==> config.mk <==
export PLATFORM = asap7
export DESIGN_NAME = commit_sched_tpu
export DESIGN_NICKNAME = d
export VERILOG_FILES = /design/src/rtl/commit_sched_tpu.sv
export SDC_FILE = /design/constraint.sdc
export NUM_CORES = 1
export LEC_CHECK = 0
export ABC_AREA = 1
export BUFFER_PORTS_ARGS = -buffer_cell BUFx4_ASAP7_75t_R
export CORE_MARGIN = 2
export CORE_UTILIZATION = 45
export CORNER = BC
export CTS_CLUSTER_SIZE = 24
export DETAILED_ROUTE_END_ITERATION = 10
export PLACE_DENSITY = 0.71
export SLEW_MARGIN = 0
export SYNTH_ARGS = -nofsm -noshare
export SYNTH_HDL_FRONTEND = slang
export SYNTH_SLANG_ARGS = --single-unit
export TNS_END_PERCENT = 5
==> constraint.sdc <==
# times in ps, capacitances in fF
create_clock -name clock -period 750 [get_ports clock]
set_input_delay 0 -clock clock [delete_from_list [all_inputs] [get_ports clock]]
set_output_delay 0 -clock clock [all_outputs]
set_load 1 [all_outputs]
==> src/rtl/commit_sched_tpu.sv <==
// In-order commit scheduler: tracks issued slots through PEND/DONE and
// retires the oldest DONE slot once per cycle towards the hazard table.
module commit_sched_tpu #(
    parameter int DEPTH_BUFF = 16,
    parameter int WIDTH_BUFF = $clog2(DEPTH_BUFF)
) (
    input  logic                  clock,
    input  logic                  reset,
    input  logic                  I_Issue,
    input  logic [WIDTH_BUFF-1:0] I_Issue_No,
    input  logic                  I_Sel_Unit,
    input  logic                  I_Done_S,
    input  logic [WIDTH_BUFF-1:0] I_Done_S_No,
    input  logic                  I_Done_V,
    input  logic [WIDTH_BUFF-1:0] I_Done_V_No,
    input  logic                  I_Flush,
    output logic                  O_Req_Commit,
    output logic [WIDTH_BUFF-1:0] O_Commit_No,
    output logic                  O_Full,
    output logic                  O_Empty,
    output logic [WIDTH_BUFF:0]   O_Num,
    output logic                  O_Err
);

    typedef enum logic [1:0] {FREE = 2'd0, PEND = 2'd1, DONE = 2'd2} slot_st_e;

    slot_st_e [DEPTH_BUFF-1:0] st_q, st_d;
    logic [DEPTH_BUFF-1:0]     tag_q, tag_d;
    logic [WIDTH_BUFF-1:0]     head_q, head_d, tail_q, tail_d;
    logic [WIDTH_BUFF:0]       count_q, count_d;
    logic                      commit_q, commit_d;
    logic [WIDTH_BUFF-1:0]     commit_no_q, commit_no_d;
    logic                      err_q, err_d;

    logic full, do_commit, iss_ok, same_no, ds_ok, dv_ok;

    assign full = (count_q == (WIDTH_BUFF+1)'(DEPTH_BUFF));

    always_comb begin
        st_d        = st_q;
        tag_d       = tag_q;
        head_d      = head_q;
        tail_d      = tail_q;
        count_d     = count_q;
        commit_d    = 1'b0;
        commit_no_d = commit_no_q;
        err_d       = err_q;

        // Everything below is judged on registered slot state, so a
        // completion for a slot issued in the same cycle sees it FREE.
        do_commit = (st_q[head_q] == DONE);
        iss_ok    = I_Issue & ~full & (I_Issue_No == tail_q);
        same_no   = I_Done_S & I_Done_V & (I_Done_S_No == I_Done_V_No);
        ds_ok     = I_Done_S & ~same_no & (st_q[I_Done_S_No] == PEND) & ~tag_q[I_Done_S_No];
        dv_ok     = I_Done_V & ~same_no & (st_q[I_Done_V_No] == PEND) &  tag_q[I_Done_V_No];

        if (ds_ok) st_d[I_Done_S_No] = DONE;
        if (dv_ok) st_d[I_Done_V_No] = DONE;

        if (do_commit) begin
            commit_d     = 1'b1;
            commit_no_d  = head_q;
            st_d[head_q] = FREE;
            head_d       = head_q + 1'b1;
        end

        // Accepted issue targets tail, never the committing head (full is dropped).
        if (iss_ok) begin
            st_d[tail_q]  = PEND;
            tag_d[tail_q] = I_Sel_Unit;
            tail_d        = tail_q + 1'b1;
        end

        count_d = count_q + (WIDTH_BUFF+1)'(iss_ok) - (WIDTH_BUFF+1)'(do_commit);
        err_d   = err_q | (I_Issue & ~iss_ok) | (I_Done_S & ~ds_ok) | (I_Done_V & ~dv_ok);

        if (I_Flush) begin
            for (int i = 0; i < DEPTH_BUFF; i++) st_d[i] = FREE;
            head_d      = '0;
            tail_d      = '0;
            count_d     = '0;
            commit_d    = 1'b0;
            commit_no_d = commit_no_q;
            err_d       = err_q;
        end
    end

    always_ff @(posedge clock) begin
        if (reset) begin
            for (int i = 0; i < DEPTH_BUFF; i++) st_q[i] <= FREE;
            tag_q       <= '0;
            head_q      <= '0;
            tail_q      <= '0;
            count_q     <= '0;
            commit_q    <= 1'b0;
            commit_no_q <= '0;
            err_q       <= 1'b0;
        end else begin
            st_q        <= st_d;
            tag_q       <= tag_d;
            head_q      <= head_d;
            tail_q      <= tail_d;
            count_q     <= count_d;
            commit_q    <= commit_d;
            commit_no_q <= commit_no_d;
            err_q       <= err_d;
        end
    end

    assign O_Req_Commit = commit_q;
    assign O_Commit_No  = commit_no_q;
    assign O_Full       = full;
    assign O_Empty      = (count_q == '0);
    assign O_Num        = count_q;
    assign O_Err        = err_q;

endmodule
==> flow_metrics.env, run 1 <==
export IMPL_synthCells=776
export IMPL_final_nets=823
export IMPL_min_path_type="in -> reg"
export IMPL_clkPwrFrac_pct=35.7
export IMPL_clock_root_buffer="BUFx4"
export IMPL_worstPathMaxFanout=13
export IMPL_whs_ps=2.99
export IMPL_area_delta_synth_final_pct=7.27
export IMPL_cts_made_buffers=9
export IMPL_reg2reg_depth=17
export IMPL_ys_ff_latch=67
export IMPL_synth_common_cells="NAND2x1, NOR2x1, AOI21x1, INVx1, OAI21x1"
export IMPL_power_density_nw_per_um2=2870
export IMPL_fp_dieW_um=17.9
export IMPL_start_kind="register"
export IMPL_coreArea_um2=187
export IMPL_synthFlopType="DFFHQNx1"
export IMPL_grt_util_m3_pct=15.2
export IMPL_drv_cap=0
export IMPL_die_area_um2=321
export IMPL_min_path_cells=5
export IMPL_ys_types=30
export IMPL_ir_worst_vdd_mv=0.832
export IMPL_start_util_pct=46.7
export IMPL_io_pins=32
export IMPL_hpwl_um=1630
export IMPL_grt_use_total_pct=7.98
export IMPL_synthDominantCellAreaShare_pct=22.4
export IMPL_gp_congestion=0.636
export IMPL_grt_busiest_layer="M2"
export IMPL_wl_m2_um=850
export IMPL_route_m4_wl_um=245
export IMPL_finClkSkew_ps=3.83
export IMPL_max_slew_margin_pct=25.4
export IMPL_switchingPower_uw=86.0
export IMPL_placed_area_um2=90.6
export IMPL_critPathRequiredTime_ps=799
export IMPL_cts_path_max_buffers=2
export IMPL_max_freq_mhz=2310
export IMPL_synth_area_top_cells="DFFHQNx1, NAND2x1, AOI21x1"
export IMPL_antenna_cells=0
export IMPL_vias=6476
export IMPL_die_h_um=17.9
export IMPL_syn_nets=796
export IMPL_routed_wl_um=2100
export IMPL_swShare_pct=32.0
export IMPL_intPower_uw=183
export IMPL_async_reset_ff_share_pct=0
export IMPL_drive_gt1_share_pct=20.0
export IMPL_grt_pass1_wl_um=3220
export IMPL_yosysTopAreaCell="DFFHQNx1"
export IMPL_clk_pin_slew_ps=19
export IMPL_worst_setup_path_end_kind="register"
export IMPL_grt_max_degree=33
export IMPL_cts_tree="built"
export IMPL_synth_warnings=1
export IMPL_avgSynthCellArea_um2=0.112
export IMPL_avgViaCountPerCell=7.13
export IMPL_grtUsagem4_pct=2.11
export IMPL_totalNegativeSetupSlack_ps=0
export IMPL_drc_errors=0
export IMPL_finalHoldViolCount=0
export IMPL_p_seq_share_pct=50.0
export IMPL_wl_per_cell_um=2.32
export IMPL_cellLeakagePower_nw=58.4
export IMPL_wl_m3_um=982
export IMPL_htree_levels=3
export IMPL_arrival_ps=482
export IMPL_ant_nets=0
export IMPL_fin_crit_ps=433
export IMPL_power_frac_comb_pct=14.3
export IMPL_setup_violations=0
export IMPL_seq_area_frac_synth_pct=22.4
export IMPL_synth_most_common_cell="NAND2x1"
export IMPL_rsz0062_at_grt="false"
export IMPL_first_iter_violations=162
export IMPL_fin_crit_sh_pct=57.7
export IMPL_final_area_um2=93.4
export IMPL_first_pass_iters=4
export IMPL_overflow=0
export IMPL_grt_pass1_vias=5800
export IMPL_crit_type="reg -> reg"
export IMPL_clk_insertion_delay_late_ps=49
export IMPL_status="finished clean"
export IMPL_gr_usage_m2_pct=20.0
export IMPL_tightest_slew_ps=239
export IMPL_drv_slew=0
export IMPL_cts_setup_buffers=0
export IMPL_rows=50
export IMPL_port_buffers=31
export IMPL_synth_area_um2=87.1
export IMPL_cts_sink_count=67
layout by cell type (no fill, tap or decap):
cell type,count
AND3x1,9
XNOR2x2,4
OA21x2,23
OA31x2,1
NOR2x2,6
AO21x1,8
INVx3,2
NOR2x1,111
BUFx4,40
AND4x1,2
AOI22x1,14
DFFHQNx1,67
NOR3x2,2
NAND2x1,146
OAI22x1,7
AND2x2,30
INVx5,1
NAND3x1,8
INVx2,6
OAI21x1,70
NAND2x2,3
OR2x2,6
XOR2x2,4
INVx1,95
CKINVDCx5p33,1
AOI21x1,102
INVx6,2
BUFx2,15
INVx4,1
FAx1,1
OA211x2,15
NOR3x1,6
metrics by stage:
stage,setup slack [ps],instances,total power [mW],utilization [%]
floorplan,418,776,0.171,-
global placement,327,878,0.176,48.5
detailed placement,319,878,0.176,48.5
CTS,322,908,0.269,50.1
global route,304,908,0.274,50.1
finish,317,908,0.269,50.1
power by group through the flow:
stage                     sequential (mW)  clock, mW  combinational (mW)
after global routing                0.134     0.0999              0.0401
after floorplan                     0.140          0              0.0316
after global placement              0.140          0              0.0367
final                               0.134     0.0958              0.0385
after CTS                           0.134     0.0962              0.0384
after detailed placement            0.140          0              0.0368
path summary, 6_finish.rpt:
check                         start                   to  slack [ps]
max          head_q[0]$_SDFFE_PP0P_  O_Num[4]$_SDFF_PP0_         317
min                        I_Done_S   O_Err$_SDFFE_PP0N_           3
max reg2reg  head_q[0]$_SDFFE_PP0P_  O_Num[4]$_SDFF_PP0_         317
min reg2reg     st_q[23]$_SDFF_PP0_  st_q[23]$_SDFF_PP0_          42
routing by layer:
layer | part of all wire [%] | up-vias
M2 | 40 | 3505
M6 | 0 | 0
M4 | 12 | 22
M1 | - | 2556
M7 | 0 | -
M5 | 1.2 | 0
M3 | 47 | 393
state kept, by name, summed over array words and instances, names as in the netlist:
signal,count
O_Commit_No,4
O_Err,1
O_Num,5
O_Req_Commit,1
head_q,4
st_q,32
tag_q,16
tail_q,4
worst max-delay path, cell delays in order (launching register included):
cell,delay (ps)
DFFHQNx1,82
INVx1,62
NAND2x1,47
OAI22x1,19
OAI21x1,14
NAND2x1,8
NOR2x1,15
NOR2x2,21
NAND2x2,17
NAND2x1,13
NAND2x1,12
INVx2,11
FAx1,21
INVx1,18
AND4x1,17
AO21x1,18
AND2x2,16
OA21x2,16
area by class of cell:
cell class | count | area [um2]
Fill cell | 1043 | 93.2
Clock buffer | 10 | 0.991
Sequential cell | 67 | 19.5
Tap cell | 100 | 2.92
Multi-Input combinational cell | 578 | 60.4
Timing Repair Buffer | 45 | 4.18
Clock inverter | 6 | 0.802
Inverter | 102 | 4.59
timing repair:
item                      in CTS  in global routing
hold endpoints to repair      29                  0
hold buffers                  14                  0
resized for setup              0                  0
cells by family after synthesis:
| family | Yosys count | share of synthesized area (%) |
|---|---|---|
| and+or+nand+nor | 329 | 35.3 |
| DFF | 67 | 22.4 |
| xor gates and xnor gates | 8 | 1.47 |
| buffers and inverters | 131 | 8.22 |
| AOI/OAI and AO/OA | 240 | 32.3 |
| adders and majority gates | 1 | 0.234 |
Note: power is estimated with default switching activity, not from simulation.
==> run 2, diff against run 1 <==
Settings changed: PLACE_DENSITY 0.71 to 0.73.
Clock period 750 ps to 380 ps, I/O delays scaled along.
==> flow_metrics.env, run 2 (synthesis gave the netlist of run 1 again) <==
export IMPL_worstHoldEndpoint="tag_q[15]$_SDFFE_PP0P_"
export IMPL_finClkSkew_ps=3.49
export IMPL_start_util_pct=46.7
export IMPL_overflow=0
export IMPL_worst_setup_path_end_kind="register"
export IMPL_largest_reg_flops=32
export IMPL_final_common_cell="NAND2x1"
export IMPL_min_path_type="in -> reg"
export IMPL_critPathRequiredTime_ps=421
export IMPL_drv_cap=0
export IMPL_max_freq_mhz=2830
export IMPL_ant_nets=0
export IMPL_timing_rr_end="O_Num[4]$_SDFF_PP0_"
export IMPL_drv_slew=0
export IMPL_regMostFlops="st_q"
export IMPL_totalNegativeSetupSlack_ps=0
export IMPL_port_buffers=31
export IMPL_r2r_slack_ps=27
export IMPL_tightest_slew_ps=124
export IMPL_grt_use_total_pct=8.00
export IMPL_ir_worst_vdd_mv=2.49
export IMPL_grt_max_degree=33
export IMPL_reg2reg_depth=18
export IMPL_grt_pass1_wl_um=3230
export IMPL_rows=50
export IMPL_power_density_nw_per_um2=6230
export IMPL_clock_root_buffer="BUFx4"
export IMPL_coreArea_um2=187
export IMPL_die_h_um=17.9
export IMPL_max_slew_margin_pct=61.3
export IMPL_die_area_um2=321
export IMPL_drc_errors=0
export IMPL_r2r_start="head_q[0]$_SDFFE_PP0P_"
export IMPL_worstPathMaxFanout=12
export IMPL_cts_tree="built"
export IMPL_setup_slack_ps=26.6
export IMPL_min_from="I_Sel_Unit"
export IMPL_clk_insertion_delay_late_ps=49
export IMPL_cts_made_buffers=9
export IMPL_cellLeakagePower_nw=59.8
export IMPL_cts_sink_count=67
export IMPL_min_path_cells=5
export IMPL_gp_congestion=0.641
export IMPL_routed_wl_um=2110
export IMPL_fin_crit_sh_pct=93.0
export IMPL_vias=6626
export IMPL_drive_gt1_share_pct=20.7
export IMPL_final_cell_mix="NAND2x1, NOR2x1, AOI21x1, INVx1, OAI21x1"
export IMPL_cts_setup_buffers=0
export IMPL_grt_pass1_vias=5849
export IMPL_antenna_cells=0
export IMPL_clk_pin_slew_ps=18
export IMPL_io_pins=32
export IMPL_pre_cts_ws_ps=27.3
export IMPL_wl_per_cell_um=2.31
export IMPL_start_kind="register"
export IMPL_first_iter_violations=128
export IMPL_crit_type="reg -> reg"
export IMPL_rsz0062_at_grt="false"
export IMPL_fp_dieW_um=17.9
export IMPL_total_power_uw=589
export IMPL_first_pass_iters=4
export IMPL_final_nets=830
export IMPL_finalHoldViolCount=0
export IMPL_htree_levels=3
export IMPL_fin_crit_ps=353
export IMPL_status="finished clean"
export IMPL_arrival_ps=394
export IMPL_hpwl_um=1640
export IMPL_avgViaCountPerCell=7.24
export IMPL_area_delta_synth_final_pct=8.40
export IMPL_cts_path_max_buffers=2
export IMPL_setup_violations=0
[run 2: cell types whose count changed in the layout (fill, tap and decap cells not counted), sizes merged]
| cell | delta |
|---|---|
| CKINVDC | -1 |
| INV | -4 |
| BUF | +12 |
[run 2: worst max-delay path by stage]
stage	depth (start not counted)	startpoint	slack, ps	end
after floorplan	17	tail_q[0]$_SDFFE_PP0P_	48	O_Num[4]$_SDFF_PP0_
after global routing	18	head_q[0]$_SDFFE_PP0P_	13	O_Num[4]$_SDFF_PP0_
after detailed placement	18	head_q[0]$_SDFFE_PP0P_	27	O_Num[4]$_SDFF_PP0_
final	18	head_q[0]$_SDFFE_PP0P_	27	O_Num[4]$_SDFF_PP0_
after CTS	18	head_q[0]$_SDFFE_PP0P_	30	O_Num[4]$_SDFF_PP0_
after global placement	18	head_q[0]$_SDFFE_PP0P_	31	O_Num[4]$_SDFF_PP0_
[run 2: layout make-up]
type	count	area, um2
tap	100	2.92
fill	1009	92.2
inverter	102	4.59
timing repair buffer	52	4.78
clock buffer	15	2.08
clock inverter	1	0.102
sequential	67	19.5
multi-input combinational	578	60.4
[run 2: layer usage]
metal  up-vias  global-route usage, %  routed length (um)
M7           -                      0                   0
M6           0                      0                   1
M5           2                   1.21                  29
M4          38                   2.81                 257
M3         396                   15.1                 978
M2        3620                   19.6                 843
M1        2570                      -                   -
[run 2: what timing repair did]
| item | CTS | global route |
|---|---|---|
| endpoints found under the hold margin | 28 | 0 |
| hold buffers | 15 | 0 |
| gates resized for setup | 0 | 0 |
[run 2: metrics by stage]
step           cells  cell area, um2  hold WS, ps  utilization (%)
2_1_floorplan    776            87.1         4.83                -
3_3_place_gp     884            91.1         23.8             48.8
3_5_place_dp     884            91.1         24.1             48.8
4_1_cts          915            94.4         2.98             50.6
5_1_grt          915            94.4         2.90             50.6
6_report         915            94.4         4.61             50.6
[run 2: worst max-delay path, cell delays in order (launching register included)]
cell and delay (ps):
DFFHQNx1 39, BUFx3 27, NAND2x1 37, INVx2 24, AOI22x1 18, AOI21x1 10, NOR2x1 12, NAND2x1 14
NOR2x2 12, NAND2x2 10, NAND2x1 14, NAND2x1 10, INVx2 11, FAx1 18, INVx1 18, AND4x1 23
AO21x1 15, AND2x2 15, OA21x2 15
[run 2: power breakdown]
part / switching, mW / internal [mW]
clock network: 0.105 / 0.141
logic: 0.0528 / 0.0239
registers: 0.000389 / 0.265
==> run 3, diff against run 2 <==
Settings changed: CORE_MARGIN 2 to unset, PLACE_DENSITY 0.73 to 0.71.
Clock period 380 ps to 430 ps, I/O delays scaled along.
==> flow_metrics.env, run 3 (synthesis gave the netlist of run 1 again) <==
export IMPL_worst_setup_path_end_kind="register"
export IMPL_swShare_pct=31.3
export IMPL_finClkSkew_ps=3.76
export IMPL_cp_slowest_stage_delay_ps=62
export IMPL_routed_wl_um=2110
export IMPL_max_freq_mhz=2730
export IMPL_cts_path_max_buffers=2
export IMPL_status="finished clean"
export IMPL_crit_type="reg -> reg"
export IMPL_gp_congestion=0.615
export IMPL_start_kind="register"
export IMPL_power_frac_comb_pct=14.3
export IMPL_io_pins=32
export IMPL_ir_worst_vdd_mv=1.98
export IMPL_fin_crit_ps=366
export IMPL_switchingPower_uw=148
export IMPL_cp_slowest_cell="DFFHQNx1"
export IMPL_clk_pin_slew_ps=19
export IMPL_rows=51
export IMPL_min_from="I_Done_V_No[3]"
export IMPL_avgViaCountPerCell=7.13
export IMPL_vias=6506
export IMPL_drc_errors=0
export IMPL_cts_tree="built"
export IMPL_critPathMostFrequentCell="NAND2x1"
export IMPL_htree_levels=3
export IMPL_setup_violations=0
export IMPL_hpwl_um=1630
export IMPL_min_path_type="in -> reg"
export IMPL_cts_setup_buffers=0
export IMPL_intPower_uw=324
export IMPL_final_cell_mix="NAND2x1, NOR2x1, AOI21x1, INVx1, OAI21x1"
export IMPL_power_density_nw_per_um2=5040
export IMPL_clk_insertion_delay_late_ps=49
export IMPL_arrival_ps=407
export IMPL_wl_per_cell_um=2.31
export IMPL_totalNegativeSetupSlack_ps=0
export IMPL_area_delta_synth_final_pct=7.32
export IMPL_first_pass_iters=4
export IMPL_grt_pass1_vias=5784
export IMPL_rsz0062_at_grt="false"
export IMPL_crit_start="head_q[1]$_SDFFE_PP0P_"
export IMPL_largest_reg_flops=32
export IMPL_whs_ps=3.81
export IMPL_die_area_um2=253
export IMPL_tightest_slew_ps=139
export IMPL_drv_cap=0
export IMPL_place_inst=883
export IMPL_finalHoldViolCount=0
export IMPL_final_cells=912
export IMPL_port_buffers=31
export IMPL_fp_dieW_um=15.9
export IMPL_drv_slew=0
export IMPL_clkPwrFrac_pct=35.9
export IMPL_grt_max_degree=33
export IMPL_path_cells="NAND2x1 -> INVx2 -> AOI22x1 -> AOI21x1 -> NOR2x1 -> NAND2x1 -> NOR2x2 -> NAND2x2 -> NAND2x1 -> NAND2x1 -> INVx2 -> FAx1 -> INVx1 -> AND4x1 -> AO21x1 -> AND2x2 -> OA21x2"
export IMPL_p_seq_share_pct=49.7
export IMPL_grt_pass1_wl_um=3170
export IMPL_cts_made_buffers=9
export IMPL_start_util_pct=45.6
export IMPL_regMostFlops="st_q"
export IMPL_drive_gt1_share_pct=20.2
export IMPL_coreArea_um2=191
export IMPL_grt_use_total_pct=10.4
export IMPL_final_common_cell="NAND2x1"
export IMPL_first_iter_violations=109
export IMPL_r2r_start="head_q[1]$_SDFFE_PP0P_"
export IMPL_final_nets=825
export IMPL_ant_nets=0
export IMPL_cts_resized_gates=0
export IMPL_clock_root_buffer="BUFx4"
export IMPL_cts_sink_count=67
export IMPL_worstPathMaxFanout=7
export IMPL_cellLeakagePower_nw=58.7
export IMPL_antenna_cells=0
export IMPL_critPathRequiredTime_ps=471
export IMPL_die_h_um=15.9
export IMPL_overflow=0
export IMPL_fin_crit_sh_pct=85.1
export IMPL_max_slew_margin_pct=56.7
-- run 3: worst max-delay path: cells and delay by family, from the launching register on --
family / cells / cell delay, ps
compound gates: 4 / 57
buf+inv: 3 / 53
flops: 1 / 62
simple gates: 9 / 164
fa+ha+maj: 1 / 18
-- run 3: power by group through the flow --
stage,Clock (mW),Sequential (mW),Combinational (mW)
3_5_place_dp,0,0.244,0.0648
3_3_place_gp,0,0.244,0.0647
6_report,0.169,0.234,0.0676
5_1_grt,0.178,0.234,0.0698
2_1_floorplan,0,0.243,0.0550
4_1_cts,0.170,0.234,0.0674
-- run 3: layout make-up --
class | instances | area (um2)
Clock buffer | 11 | 1.15
Clock inverter | 5 | 0.437
Fill cell | 1029 | 97.6
Inverter | 102 | 4.59
Multi-Input combinational cell | 578 | 60.4
Sequential cell | 67 | 19.5
Tap cell | 102 | 2.97
Timing Repair Buffer | 47 | 4.37
-- run 3: stage by stage --
step           area [um2]  worst slack (ps)  utilization [%]  power, mW
6_report             93.5              64.0             48.9      0.471
3_3_place_gp         90.9              68.8             47.6      0.308
3_5_place_dp         90.9              64.4             47.6      0.308
2_1_floorplan        87.1              98.3                -      0.299
5_1_grt              93.5              48.0             48.9      0.482
4_1_cts              93.5              66.6             48.9      0.472
-- run 3: worst paths after layout --
check	to	slack [ps]	depth (start not counted)
min	st_q[3]$_SDFF_PP0_	4	4
max	O_Num[4]$_SDFF_PP0_	64	17
max reg2reg	O_Num[4]$_SDFF_PP0_	64	17
min reg2reg	st_q[23]$_SDFF_PP0_	41	1
-- run 3: routing by layer --
metal,vias to the layer above,track usage (%),wire (um)
M7,-,0,0
M3,372,20.4,1010
M1,2560,-,-
M5,0,1.89,31
M4,26,2.50,240
M6,0,0,0
M2,3548,25.5,821
-- run 3: repair_timing --
item	in CTS	in global routing
hold endpoints to repair	25	0
hold buffers	13	0
setup endpoints to repair	0	0
